File: src/rtl/mem_bus_interface.sv
// Off-chip memory bus front end: posts core writes through a small write buffer and
// serialises reads behind any buffered writes onto a valid/ready bus.
module mem_bus_interface #(
    parameter int AW       = 64,
    parameter int DW       = 64,
    parameter int WB_DEPTH = 4
) (
    input  logic          clock,
    input  logic          reset,
    input  logic [AW-1:0] core_addr,
    input  logic [DW-1:0] core_wdata,
    input  logic          core_read,
    input  logic          core_write,
    output logic [DW-1:0] core_rdata,
    output logic          core_stall,
    output logic          bus_req_valid,
    input  logic          bus_req_ready,
    output logic          bus_req_we,
    output logic [AW-1:0] bus_req_addr,
    output logic [DW-1:0] bus_req_wdata,
    input  logic          bus_resp_valid,
    input  logic [DW-1:0] bus_resp_data
);

    localparam int PW = $clog2(WB_DEPTH);
    localparam int CW = PW + 1;
    localparam logic [CW-1:0] FULL_CNT = CW'(WB_DEPTH);
    localparam logic [CW-1:0] ONE_CNT  = CW'(1);

    typedef enum logic [2:0] {IDLE, DRAIN, RD_REQ, RD_WAIT, RD_DONE} state_t;
    state_t state, state_nxt;

    logic [AW-1:0] wb_addr [WB_DEPTH];
    logic [DW-1:0] wb_data [WB_DEPTH];
    logic [PW-1:0] wr_ptr, rd_ptr;
    logic [CW-1:0] wb_cnt;
    logic          wb_full, wb_empty, draining, read_busy, push, pop;

    assign wb_full   = (wb_cnt == FULL_CNT);
    assign wb_empty  = (wb_cnt == '0);
    assign draining  = ((state == IDLE) || (state == DRAIN)) && !wb_empty;
    // While a read owns the bus the core is stalled, so no new write may enter.
    assign read_busy = (state == DRAIN) || (state == RD_REQ) || (state == RD_WAIT);
    assign push      = core_write && !wb_full && !read_busy;
    assign pop       = draining && bus_req_ready;

    // Gated by reset so every output reads 0 while reset is held, even with strobes high.
    assign core_stall = reset && ((core_write && wb_full) ||
                                  (core_read && (state != RD_DONE)));

    always_comb begin
        bus_req_valid = 1'b0;
        bus_req_we    = 1'b0;
        bus_req_addr  = '0;
        bus_req_wdata = '0;
        if (draining) begin
            bus_req_valid = 1'b1;
            bus_req_we    = 1'b1;
            bus_req_addr  = wb_addr[rd_ptr];
            bus_req_wdata = wb_data[rd_ptr];
        end else if (state == RD_REQ) begin
            bus_req_valid = 1'b1;
            bus_req_addr  = core_addr;
        end
    end

    always_comb begin
        state_nxt = state;
        case (state)
            IDLE: begin
                if (core_read && !core_write)
                    state_nxt = wb_empty ? RD_REQ : DRAIN;
            end
            DRAIN: begin
                if (wb_empty || (pop && (wb_cnt == ONE_CNT)))
                    state_nxt = RD_REQ;
            end
            RD_REQ: begin
                if (bus_req_ready)
                    state_nxt = RD_WAIT;
            end
            RD_WAIT: begin
                if (bus_resp_valid)
                    state_nxt = RD_DONE;
            end
            RD_DONE: state_nxt = IDLE;
            default: state_nxt = IDLE;
        endcase
    end

    always_ff @(posedge clock or negedge reset) begin
        if (!reset) begin
            state      <= IDLE;
            wr_ptr     <= '0;
            rd_ptr     <= '0;
            wb_cnt     <= '0;
            core_rdata <= '0;
        end else begin
            state <= state_nxt;
            if (push)
                wr_ptr <= wr_ptr + 1'b1;
            if (pop)
                rd_ptr <= rd_ptr + 1'b1;
            case ({push, pop})
                2'b10:   wb_cnt <= wb_cnt + 1'b1;
                2'b01:   wb_cnt <= wb_cnt - 1'b1;
                default: ;
            endcase
            if ((state == RD_WAIT) && bus_resp_valid)
                core_rdata <= bus_resp_data;
        end
    end

    // Buffer storage carries data only; occupancy is tracked by the pointers and count.
    always_ff @(posedge clock) begin
        if (push) begin
            wb_addr[wr_ptr] <= core_addr;
            wb_data[wr_ptr] <= core_wdata;
        end
    end

endmodule
File: config.mk
export PLATFORM = ihp-sg13g2
export DESIGN_NAME = mem_bus_interface
export DESIGN_NICKNAME = d
export VERILOG_FILES = /design/src/rtl/mem_bus_interface.sv
export SDC_FILE = /design/constraint.sdc
export NUM_CORES = 1
export LEC_CHECK = 0
export ABC_AREA = 0
export ABC_CLOCK_PERIOD_IN_PS = 1200
export BUFFER_PORTS_ARGS = -buffer_cell sg13g2_buf_2
export CAP_MARGIN = 10
export CORE_AREA = 22 22 430 433
export CTS_CLUSTER_DIAMETER = 50
export CTS_CLUSTER_SIZE = 7
export DETAILED_ROUTE_END_ITERATION = 12
export DIE_AREA = 0 0 452 455
export HOLD_SLACK_MARGIN = 0.15
export PLACE_DENSITY_LB_ADDON = 0.08
export SLEW_MARGIN = 10
export SYNTH_ARGS = -nofsm -noshare
export SYNTH_HDL_FRONTEND = slang
export SYNTH_SLANG_ARGS = --single-unit
export TNS_END_PERCENT = 5
File: constraint.sdc
create_clock -name clock -period 1.2 [get_ports clock]
set_input_delay 0.18 -clock clock [delete_from_list [all_inputs] [get_ports clock]]
set_output_delay 0.18 -clock clock [all_outputs]
set_load 0.02 [all_outputs]
# Word-level counts from Yosys, hierarchy flattened
# Memories as Yosys holds them, arrays and structs flattened.
# Index checks and enable logic that the tools add are counted.
[totals] register_bits=74 latch_bits=0 mem_bits_rw=512 mem_bits_ro=0 in_bits=198 output_inout_bits=195 n_memories=2
[classes] add_sub_neg=4 mul=0 div_mod_pow=0 magnitude_cmp=0 n_eq_ne=12 n_shift=0 mux=15 bitwise=0 reduce_logical=23
[memory_table] memory="wb_addr" words=4 word_bits=64 rd=1 rd_clocked_by_memory_dff=0 write_ports=1 line_no="33" text="logic [AW-1:0] wb_addr [WB_DEPTH];"
[memory_table] memory="wb_data" words=4 word_bits=64 rd=1 rd_clocked_by_memory_dff=0 write_ports=1 line_no="34" text="logic [DW-1:0] wb_data [WB_DEPTH];"
[op_table] operator="64-bit two-way mux" count=3
[op_table] operator="3-bit two-way mux" count=4
[op_table] operator="3-bit case mux with 4 select lines" count=1
[op_table] operator="1-bit logical AND" count=10
[op_table] operator="3-bit by 1-bit == test with 1-bit output, second input constant" count=2
[op_table] operator="3-bit by 2-bit == test with 1-bit output, second input constant" count=2
[op_table] operator="3-bit zero test" count=2
[op_table] operator="3-bit case mux with 2 select lines" count=1
[op_table] operator="1-bit logical OR" count=5
[op_table] operator="1-bit two-way mux" count=5
[op_table] operator="2-bit by 1-bit adder with 2-bit output, second input constant" count=2
[op_table] operator="1-bit zero test" count=4
[op_table] operator="2-bit by 1-bit inequality test with 1-bit output, second input constant" count=2
[op_table] operator="2-bit inequality test, second input constant" count=2
[op_table] operator="4-bit AND reduction" count=1
[op_table] operator="3-bit by 1-bit adder with 3-bit output, second input constant" count=1
[op_table] operator="3-bit == test, second input constant" count=1
[op_table] operator="3-bit inequality test, second input constant" count=1
[op_table] operator="3-bit by 1-bit subtractor with 3-bit output, second input constant" count=1
[op_table] operator="2-bit by 1-bit == test with 1-bit output, second input constant" count=1
[op_table] operator="2-bit == test, second input constant" count=1
[op_table] operator="2-bit two-way mux" count=1
[op_table] operator="2-bit nonzero test" count=1

# Longest topological paths before layout
# Gate-level depths: netlist of run 1.
[logic_depth] depth_word=8 depth_mapped=9

# Least setup slack after synthesis of run 1
# OpenSTA, ideal clock, no wires.
[synth_timing] path_kind="register to register" start="register state[1]" end="memory wb_addr[2][39]" setup_ps=118 arrival_ps=1119 required_time_ps=1082 setup_slack_ps=-36 stages_incl_launch_ff=10 path_buffers=5 cell_sequence="dfrbpq_1 > buf_8 > or2_1 > a221oi_1 > buf_4 > nand3b_1 > buf_4 > buf_16 > buf_16 > mux2_1"
[synth_between] elab_chain_cells=7 word_cells_on_any_way=9 cone_classes="3 x eq/ne; 2 x mux; 4 x reduce/logical"
[synth_lines] item="from (decl)" line_no="31" text="state_t state, state_nxt;"
[synth_lines] item="from (signal assigned)" line_no="99" text="state <= state_nxt;"
[synth_lines] item="3-bit by 1-bit == test with 1-bit output / 3-bit by 2-bit == test with 1-bit output (equally long branches)" line_no="43" text="assign read_busy = (state == DRAIN) || (state == RD_REQ) || (state == RD_WAIT);"
[synth_lines] item="1-bit logical OR" line_no="43"
[synth_lines] item="1-bit logical OR *" line_no="43"
[synth_lines] item="1-bit zero test *" line_no="44" text="assign push = core_write && !wb_full && !read_busy;"
[synth_lines] item="1-bit logical AND *" line_no="44"
[synth_lines] item="1-bit two-way mux *" line_no="116" text="if (push) begin"
[synth_lines] item="1-bit two-way mux (implied by the code) *" line_no="117" text="wb_addr[wr_ptr] <= core_addr;"
[synth_lines] item="to (decl)" line_no="33"
# Every way passes the cells marked *; elsewhere a longest branch is shown, timed or not.

# Worst setup path after layout of run 1
[layout_timing] start="register rd_ptr[0]" end="output port bus_req_addr[51]"
[layout_between] elab_chain_cells=2
[layout_lines] item="from (decl)" line_no="35" text="logic [PW-1:0] wr_ptr, rd_ptr;"
[layout_lines] item="from (signal assigned)" line_no="103" text="rd_ptr <= rd_ptr + 1'b1;"
[layout_lines] item="memory read 4 x 64 bit"
[layout_lines] item="64-bit two-way mux" line_no="56" text="if (draining) begin"
[layout_lines] item="to (decl)" line_no="19" text="output logic [AW-1:0] bus_req_addr,"
# No other way between the ends.

==> summary.txt, run 1 <==
Run status
  – Status: finished, violations left
  – Failing checks: max-fanout violations, negative setup slack

Power and ir drop
  – P per Cell Area: about 1500 nW/um2
  – Total leakage power: ~6600 nW
  – VDD IR max: approximately 0.028 V

Cells and area
  – Diode count: 0
  – Share of cells above drive strength 1: ~27%
  – Fin nets: around 3300
  – Post-route insts no fill: approximately 3200
  – Fillers: around 9400
  – Synth-to-layout area growth: 47.7%

Clocking
  – # clock sinks: around 590
  – Htree depth: 5
  – CTS buffer count: approximately 170
  – CTS root buf: buf_16
  – CTS Buffer Depth: 4
  – Worst-Skew Late Latency: ~0.4 ns
  – CTS tree: built
  – Clk slew on worst S/H paths: roughly 0.02 ns

Yosys
  – Post-synthesis mux area share: about 31%
  – Yosys top cell by area: dfrbpq_1
  – Commonest cells post-synth: dfrbpq_1, mux2_1, mux4_1
  – Seq/Total Area, Yosys: 58.0%
  – Synth warn: 1
  – Synth area leaders: dfrbpq_1, mux2_1, mux4_1
  – Mapped Avg Cell Area: approximately 28 um2
  – XOR/XNOR share of the synthesized area: 0.176%
  – Post-synth top flop: dfrbpq_1
  – Netlist cell types: 32
  – Synth Instances: 1739
  – Simple-gate share of the synthesized area: under 10%
  – Share of the synthesized area in the top cell type: between 50 and 60%
  – Compound-Gate Fraction of Synth Area: under 10%
  – Top-count cell post-synth: dfrbpq_1
  – Mapped Area: around 49000 um2
  – Combinational family with the most area after synthesis: multiplexers
  – Seq cells post-synth: ~590

STA
  – Fin worst setup slack: -0.409 ns
  – Final Max Slew Viols: 0
  – Min Tclk post-route: ~1.6 ns
  – Worst slew margin: 90.7%
  – # setup viols final: roughly 590
  – Hold Vio Cnt, Final: 0
  – Total Neg Setup Slack: -91.09 ns
  – Max-fanout violation count: 1
  – Crit share post-route: 134%
  – Worst-margin pin slew: 0.233 ns
  – Layout Skew: 0.00928 ns
  – Hold slack: 0.312 ns
  – Fmax: roughly 0.62 GHz
  – RSZ-0062 raised after global routing: true

GRT
  – First-pass GRT wire length: ~160 mm
  – Number of global-route vias before repair: 19739
  – Total gr overflow: 0
  – Largest net degree at the start of global routing: 17
  – Initial antenna violation count: 0
  – GRT Util Overall: 6.73%

Route
  – Via/cell ratio: approximately 5.3
  – DR WL Metal3: just over 50 mm
  – Metal4 WL post-DR: roughly 250 um
  – DRT antenna net count: 0
  – Vias: 17024
  – Metal2 wire length: ~57 mm
  – WL final: 108 mm
  – 1st-pass router iterations: 4
  – Avg WL per Cell: approximately 34 um
  – DRC Markers: 0
  – DR iter-0 viols: 499

Place
  – DP Wirelength: 80.2 mm
  – # port buffers: a little under 400
  – Post-placement cell count: approximately 2700
  – GP Congestion: about 0.54

Worst setup path
  – R2R Path End: wb_data[2][6]$_DFFE_PP_
  – Setup Crit Path Kind: register to output pin
  – Worst flop-to-flop path startpoint: state[1]$_DFFE_PN0P_
  – R2R Setup Slk: -0.18 ns
  – CP Depth: 7
  – CP endpoint kind: output pin
  – Critical path startpoint category: register
  – WP data required: slightly above 1 ns
  – CP arrival: 1.43 ns
  – Worst-path maximum fanout: 7
  – CP max stage delay: ~0.26 ns
  – Crit path cell chain: buf_16 > buf_16 > buf_8 > mux4_1 > a22oi_1 > inv_1 > buf_2
  – CP max-delay cell: dfrbpq_2
  – Reg2Reg Depth: 8
  – WP buf/inv: 5
  – Top delay family on crit path: buffers and inverters
  – Most frequent CP cell: buf_16

Floorplan
  – Core Area: about 170000 um2
  – Initial Utilization: 29.7%
  – Die Height: about 460 um
  – Num rows: about 110
  – Full die area: approximately 200000 um2
  – TAP cells: 0
  – Die width: approximately 450 um
  – # IOs: 393

Min path
  – Hold path depth: 1
  – HP Start: wb_addr[2][18]$_DFFE_PP_
  – Worst Hold End: wb_addr[2][18]$_DFFE_PP_
  – Worst min path class: register to register

Run
  – Max Cap Viol: 0
## worst max-delay path by stage
| stage | slack (ns) | end | startpoint |
|---|---|---|---|
| floorplan | -0.04 | wb_addr[2][39]$_DFFE_PP_ | state[1]$_DFFE_PN0P_ |
| global placement | -0.29 | bus_req_addr[60] | state[1]$_DFFE_PN0P_ |
| detailed placement | -0.26 | bus_req_addr[60] | state[1]$_DFFE_PN0P_ |
| CTS | -0.56 | bus_req_addr[36] | rd_ptr[0]$_DFFE_PN0P_ |
| global route | -0.61 | bus_req_addr[36] | rd_ptr[0]$_DFFE_PN0P_ |
| finish | -0.41 | bus_req_addr[51] | rd_ptr[0]$_DFFE_PN0P_ |
## cell type report
cell class	instances	area (um2)	share of cell area, %
clock buffers	193	8470	11.6
clock inverters	57	361	0.494
inverters	71	406	0.556
multi-input cells	888	17200	23.6
flip-flops and latches	586	28700	39.3
tie cells	512	3720	5.08
repair buffers	878	14200	19.4
## state kept, by name, indices dropped and copies added (netlist names)
name,cells
wb_cnt,3
rd_ptr,2
state,3
wb_addr,256
core_rdata,64
wr_ptr,2
wb_data,256
## per-stage QoR
step | power (mW) | setup slack (ns) | cell area, um2 | utilization, %
floorplan | 61.1 | -0.0364 | 53200 | -
global placement | 72.1 | -0.288 | 58400 | 35.1
detailed placement | 72.2 | -0.255 | 58400 | 35.1
CTS | 107 | -0.560 | 72100 | 43.3
global route | 112 | -0.612 | 73100 | 43.9
finish | 107 | -0.409 | 73100 | 43.9
## cells by family after synthesis
kind of cell | count (synthesis)
flip-flops | 586
multiplexers | 705
other | 1
AO/OA/AOI/OAI | 78
AND/OR/NAND/NOR | 99
buffers and inverters | 264
XOR/XNOR | 6
## layer usage
metal   vias up  global-route usage, %  share of wire [%]
Metal4        0                      0               0.23
Metal3       51                   11.6                 47
Metal1     9227                      -                  -
Metal2     7746                   15.7                 53
Metal5        -                      0                  0
## what timing repair did
action,4_1_cts,5_1_grt
endpoints found under the hold margin,593,0
setup endpoints to repair,642,654
hold buffers,198,0
setup buffers,9,8
pin swaps,38,37
gates resized for setup,135,84
## where the power goes
part | total [mW] | switching [mW] | internal, mW
Clock | 31.2 | 8.45 | 22.7
Sequential | 43.0 | 3.23 | 39.7
Combinational | 33.2 | 12.2 | 21.0
Total | 107 | 23.9 | 83.5
## cell usage in the layout (no fill, tap or decap), types with 6 or more instances in the layout
cell type / count
and2_2: 7
buf_1: 62
inv_2: 33
tiehi: 512
dlygate4sd3_1: 198
buf_8: 175
a22oi_1: 64
buf_2: 346
buf_16: 243
mux2_1: 577
nand2_1: 6
and2_1: 58
mux4_1: 128
inv_1: 93
dfrbpq_1: 581
buf_4: 47
No activity file was read; power rests on OpenSTA's default activity.
==> run 2, diff against run 1 <==
ABC_CLOCK_PERIOD_IN_PS = 1800   (was 1200)
clock period = 1.8 ns   (was 1.2 ns; I/O delays follow)
==> run 2 against run 1 <==
The run ends with max-fanout violations unresolved. Clock power fell by 34%. Largest cell class unchanged. Final cell count fell by 1.6%. Total power fell by 36%. Register-to-register slack improved by 0.34 ns. Largest power group unchanged.
==> summary.txt, run 2 (same netlist as run 1, synthesis figures left out) <==
Run
  – Max Cap Viol: 0 (unchanged)

Clocking
  – CTS root buf: buf_16
  – CTS buffer count: 168 (unchanged)
  – Worst-Skew Late Latency: 0.40 ns (about the same)
  – Htree depth: 5 (unchanged)
  – CTS Buffer Depth: 4 (unchanged)
  – # clock sinks: 586 (unchanged)
  – Clk slew on worst S/H paths: 0.02 ns (about the same)
  – CTS tree: built

Route
  – WL final: 107 mm (-0.82%)
  – DRC Markers: 0 (unchanged)
  – DR iter-0 viols: 494 (-1.0%)
  – 1st-pass router iterations: 4 (unchanged)
  – Via/cell ratio: 5.36 (+0.30%)
  – DRT antenna net count: 0 (unchanged)
  – Vias: 16797 (-1.3%)
  – Avg WL per Cell: 34.1 um (+0.82%)

Worst setup path
  – Worst flop-to-flop path startpoint: wb_cnt[1]$_DFFE_PN0P_
  – WP buf/inv: 5 (unchanged)
  – Crit path cell chain: buf_16 > buf_8 > buf_8 > mux4_1 > a22oi_1 > inv_1 > buf_2
  – Critical path startpoint category: register
  – Most frequent CP cell: buf_8
  – CP arrival: 1.45 ns (+0.02 ns)
  – Setup Crit Path Kind: register to output pin
  – CP endpoint kind: output pin
  – CP startpoint: rd_ptr[1]$_DFFE_PN0P_
  – Worst-path maximum fanout: 8 (+1)
  – Top delay family on crit path: buffers and inverters
  – WP data required: 1.53 ns (+0.51 ns)
  – CP max-delay cell: mux4_1
  – CP max stage delay: 0.28 ns (+0.02 ns)

GRT
  – Total gr overflow: 0 (unchanged)
  – Initial antenna violation count: 0 (unchanged)
  – GRT Util Overall: 6.69% (-0.041 points)
  – Number of global-route vias before repair: 19413 (-1.7%)
  – Largest net degree at the start of global routing: 17 (unchanged)
  – First-pass GRT wire length: 156 mm (-1.8%)

STA
  – Layout Skew: 0.0116 ns (+0.00231 ns)
  – Total Neg Setup Slack: 0 ns (+91.09 ns)
  – Max-fanout violation count: 1 (unchanged)
  – Hold Vio Cnt, Final: 0 (unchanged)
  – RSZ-0062 raised after global routing: true
  – Min Tclk post-route: 1.72 ns
  – Fin worst setup slack: 0.0848 ns (+0.494 ns)
  – Crit share post-route: approximately 95%
  – Worst-margin pin slew: 0.334 ns (+0.102 ns)
  – # setup viols final: 0 (-100%)
  – Fmax: ~0.58 GHz
  – Final Max Slew Viols: 0 (unchanged)
  – Worst slew margin: 86.7% (-4.1 points)

Floorplan
  – Num rows: 108 (unchanged)
  – Die width: 452 um (unchanged)
  – Die Height: 455 um (unchanged)
  – Initial Utilization: 29.7% (unchanged)
  – Core Area: 166000 um2 (unchanged)
  – Full die area: 206000 um2 (unchanged)
  – # IOs: 393 (unchanged)
  – TAP cells: 0 (unchanged)

Place
  – Area after DPL: 55900 um2 (-4.4%)
  – Placement Setup Slack: -0.0147 ns (+0.241 ns)
  – DP Wirelength: 79.4 mm (-0.92%)
  – GP Congestion: 0.544 (+0.78%)
  – # port buffers: 392 (unchanged)

Cells and area
  – Most common cell after layout, fill and taps aside: dfrbpq_1
  – Fin nets: 3255 (-1.5%)
  – Commonest cells after routing, fill and taps aside: dfrbpq_1, mux2_1, tiehi
  – Final Util: 41.7% (-2.2 points)
  – Share of cells above drive strength 1: 24.7% (-2.5 points)
  – Diode count: 0 (unchanged)
  – Synth-to-layout area growth: 40.3%
  – Design area: 69400 um2 (-5.1%)
  – Biggest registers after layout: wb_addr x256, wb_data x256, core_rdata x64

Min path
  – HP Start: core_write
  – Worst min path class: input port to register

Power and ir drop
  – Sequential Power Share: 41.8% (+1.8 points)
  – Total leakage power: 6710 nW (+1.8%)
  – Sw Share: 22.6% (+0.27 points)
  – P per Cell Area: 989 nW/um2 (-33%)
  – Clk pwr share: 30.0% (+1.0 points)
  – Comb pwr share: 28.2% (-2.7 points)
  – Power Total: 68.6 mW (-36%)
  – Int Power: 53.1 mW (-36%)
  – NetSw: 15.5 mW (-35%)
  – VDD IR max: 0.0121 V (-56%)

Run status
  – Failing checks: max-fanout violations
  – Status: finished, violations left
==> run 2: final timing paths <==
| kind | to | slack (ns) | cells after the start |
|---|---|---|---|
| worst min register to register | state[0]$_DFFE_PN0P_ | 0.30 | 1 |
| worst max register to register | state[1]$_DFFE_PN0P_ | 0.16 | 6 |
| worst max-delay path | bus_req_addr[58] | 0.08 | 7 |
| max in group asynchronous | core_rdata[28]$_DFFE_PN0P_ | 0.58 | 5 |
| min in group asynchronous | core_rdata[37]$_DFFE_PN0P_ | 0.49 | 2 |
| worst min-delay path | state[0]$_DFFE_PN0P_ | 0.24 | 4 |
==> run 2: per-stage QoR <==
| step | cells | hold WS, ns |
|---|---|---|
| 2_1_floorplan | 2250 | 0.299 |
| 3_3_place_gp | 2676 | 0.308 |
| 3_5_place_dp | 2676 | 0.309 |
| 4_1_cts | 3128 | 0.158 |
| 5_1_grt | 3133 | 0.182 |
| 6_report | 3133 | 0.244 |
==> run 2: power by group through the flow <==
| stage | Combinational, mW | Sequential, mW | Clock, mW |
|---|---|---|---|
| detailed placement | 17.5 | 28.8 | 0 |
| global route | 20.9 | 29.2 | 21.5 |
| CTS | 18.7 | 28.7 | 20.9 |
| finish | 19.4 | 28.7 | 20.6 |
| floorplan | 12.4 | 28.3 | 0 |
| global placement | 17.5 | 28.7 | 0 |
==> run 2: worst register-to-register path, stage delays in order (launching register included) <==
cell and delay (ns):
dfrbpq_2 0.21, nor3_2 0.12, buf_1 0.16, nand3_1 0.11, dlygate4sd3_1 0.40, a221oi_1 0.12
dlygate4sd3_1 0.40
==> run 2: routing by layer <==
| metal | vias to the layer above | global-route usage, % | wire, um |
|---|---|---|---|
| Metal1 | 9104 | - | - |
| Metal2 | 7619 | 15.2 | 55300 |
| Metal3 | 74 | 11.8 | 51200 |
| Metal4 | 0 | 0.0141 | 366 |
| Metal5 | - | 0 | 0 |
==> run 2: area by class of cell <==
cell class              instances  area [um2]
clock buffers                 192        8380
clock inverters                54         357
fillers                      9657       97000
inverters                      71         394
multi-input cells             888       17200
flip-flops and latches        586       28700
tie cells                     512        3720
repair buffers                830       10600
==> run 2: repair_timing <==
item | 4_1_cts | 5_1_grt
resized for setup | 105 | 77
setup buffers | 8 | 5
endpoints found under the setup margin | 130 | 286
pin swaps | 6 | 23
hold buffers | 198 | 0
hold endpoints to repair | 588 | 0
==> run 3, diff against run 2 <==
PLACE_DENSITY = 0.51   (was default)
PLACE_DENSITY_LB_ADDON = default   (was 0.08)
==> run 3 against run 2 <==
The flow still finishes with violations (max-fanout violations). Clock power down 20%. Die area stayed put. Critical path depth is the same.
==> summary.txt, run 3 (same netlist as run 1, synthesis figures left out) <==
Run status
  – Failing checks: max-fanout violations
  – Status: finished, violations left

Cells and area
  – Final Util: 41.0% (-0.70 points)
  – Biggest registers after layout: wb_addr x256, wb_data x256, core_rdata x64
  – Storage element area: 28700 um2 (about the same)
  – Multi-input gate area: 17200 um2 (about the same)
  – Design area: 68200 um2 (-1.7%)
  – Diode count: 0 (unchanged)
  – Most common cell after layout, fill and taps aside: dfrbpq_1
  – Commonest cells after routing, fill and taps aside: dfrbpq_1, mux2_1, tiehi
  – Fin nets: 3239 (-0.49%)
  – Share of cells above drive strength 1: 24.8% (+0.10 points)
  – Synth-to-layout area growth: 37.9%
  – Fillers: 9559 (-1.0%)

Place
  – GP Congestion: 0.537 (-1.3%)
  – Area after DPL: 56000 um2 (+0.18%)
  – DP Wirelength: 78.9 mm (-0.69%)
  – # port buffers: 392 (unchanged)

Clocking
  – CTS tree: built
  – # clock sinks: 586 (unchanged)
  – Htree depth: 4 (-1)
  – CTS root buf: buf_16
  – CTS Buffer Depth: 3 (-1)
  – Clk slew on worst S/H paths: 0.02 ns (about the same)
  – Worst-Skew Late Latency: 0.36 ns (-0.04 ns)
  – CTS buffer count: 128 (-24%)

Power and ir drop
  – P per Cell Area: 950 nW/um2 (-3.9%)
  – VDD IR max: 0.0157 V (+30%)
  – Total leakage power: 6790 nW (+1.1%)

Worst setup path
  – Worst flop-to-flop path startpoint: state[0]$_DFFE_PN0P_
  – CP arrival: 1.41 ns (-0.04 ns)
  – Worst-path maximum fanout: 8 (unchanged)
  – CP endpoint kind: output pin
  – Critical path startpoint category: register
  – WP data required: 1.53 ns (about the same)
  – Setup Crit Path Kind: register to output pin
  – CP startpoint: rd_ptr[1]$_DFFE_PN0P_

STA
  – Fmax: 0.596 GHz (+2.2%)
  – Hold slack: 0.236 ns (-0.00861 ns)
  – Total Neg Setup Slack: 0 ns (unchanged)
  – # setup viols final: 0 (unchanged)
  – Layout Skew: 0.0135 ns (+0.00190 ns)
  – Worst-margin pin slew: 0.332 ns (-0.00272 ns)
  – Max-fanout violation count: 1 (unchanged)
  – Worst slew margin: 86.8% (+0.11 points)
  – Min Tclk post-route: 1.68 ns (-0.0362 ns)
  – Crit share post-route: 93.3% (-2.0 points)
  – RSZ-0062 raised after global routing: true
  – Final Max Slew Viols: 0 (unchanged)
  – Hold Vio Cnt, Final: 0 (unchanged)

Floorplan
  – Die width: 452 um (unchanged)
  – Die Height: 455 um (unchanged)
  – Core Area: 166000 um2 (unchanged)
  – Initial Utilization: 29.7% (unchanged)
  – Full die area: 206000 um2 (unchanged)
  – Num rows: 108 (unchanged)
  – TAP cells: 0 (unchanged)
  – # IOs: 393 (unchanged)

Route
  – DR iter-0 viols: 538 (+8.9%)
  – Via/cell ratio: 5.42 (+1.0%)
  – Vias: 16877 (+0.48%)
  – DRT antenna net count: 0 (unchanged)
  – DRC Markers: 0 (unchanged)
  – WL final: 105 mm (-1.6%)
  – 1st-pass router iterations: 4 (unchanged)
  – Avg WL per Cell: 33.7 um (-1.1%)

GRT
  – First-pass GRT wire length: 154 mm (-1.0%)
  – Total gr overflow: 0 (unchanged)
  – Number of global-route vias before repair: 19245 (-0.87%)
  – Initial antenna violation count: 1 (+1)
  – GRT Util Overall: 6.57% (-0.13 points)
  – Largest net degree at the start of global routing: 17 (unchanged)

Min path
  – Worst min path class: input port to async pin

Run
  – Max Cap Viol: 0 (unchanged)
-- run 3: cell count changes in the layout (fill, tap and decap cells not counted), moves of 3 or more --
cell           change
inv_2              -5
buf_2              +4
and2_2             +3
buf_16            -40
dlygate4sd3_1      -3
buf_4              +4
and2_1             -3
buf_1              -8
inv_4              +5
buf_8             +27
-- run 3: final cells by class --
class                   instances  area share (%)
flip-flops and latches        586            42.1
multi-input cells             888            25.2
repair buffers                854            16.6
clock buffers                 152            9.47
tie cells                     512            5.45
inverters                      71           0.567
clock inverters                53           0.553
-- run 3: metrics by stage --
stage / instances / power [mW] / setup slack (ns)
after floorplan: 2250 / 40.7 / 0.478
after global placement: 2686 / 46.1 / -0.146
after detailed placement: 2686 / 46.4 / -0.136
after CTS: 3096 / 63.9 / -0.0574
after global routing: 3116 / 67.6 / -0.0719
final: 3116 / 64.8 / 0.121
-- run 3: layer usage --
metal	vias to the layer above	GRT usage [%]	wire (um)	part of all wire, %
Metal5	-	0	0	0
Metal4	0	0.0383	747	0.71
Metal3	89	10.7	46600	44
Metal2	7716	16.0	57800	55
Metal1	9072	-	-	-
-- run 3: worst paths after layout --
check	to	slack, ns	cells past startpoint
worst max-delay path	bus_req_addr[1]	0.12	7
worst min-delay path	wr_ptr[1]$_DFFE_PN0P_	0.24	1
worst max register to register	wb_addr[3][41]$_DFFE_PP_	0.18	9
worst min register to register	state[0]$_DFFE_PN0P_	0.29	1
max in group asynchronous	core_rdata[30]$_DFFE_PN0P_	1.09	3
min in group clock	wb_cnt[2]$_DFFE_PN0P_	0.25	4
-- run 3: worst max-delay path, cell delays in order (launching register included) --
cell and delay (ns):
dfrbpq_2 0.22, buf_8 0.09, buf_4 0.14, buf_2 0.13
mux4_1 0.23, a22oi_1 0.09, inv_1 0.07, buf_8 0.09
-- run 3: power breakdown --
group | internal [mW] | switching, mW
sequential | 26.5 | 2.21
combinational | 11.8 | 7.79
clock | 11.6 | 4.93
-- run 3: repair_timing --
item	CTS	global route
pin swaps	7	15
setup buffers	11	21
endpoints found under the setup margin	402	522
hold buffers	195	0
endpoints found under the hold margin	578	0
gates resized for setup	84	169
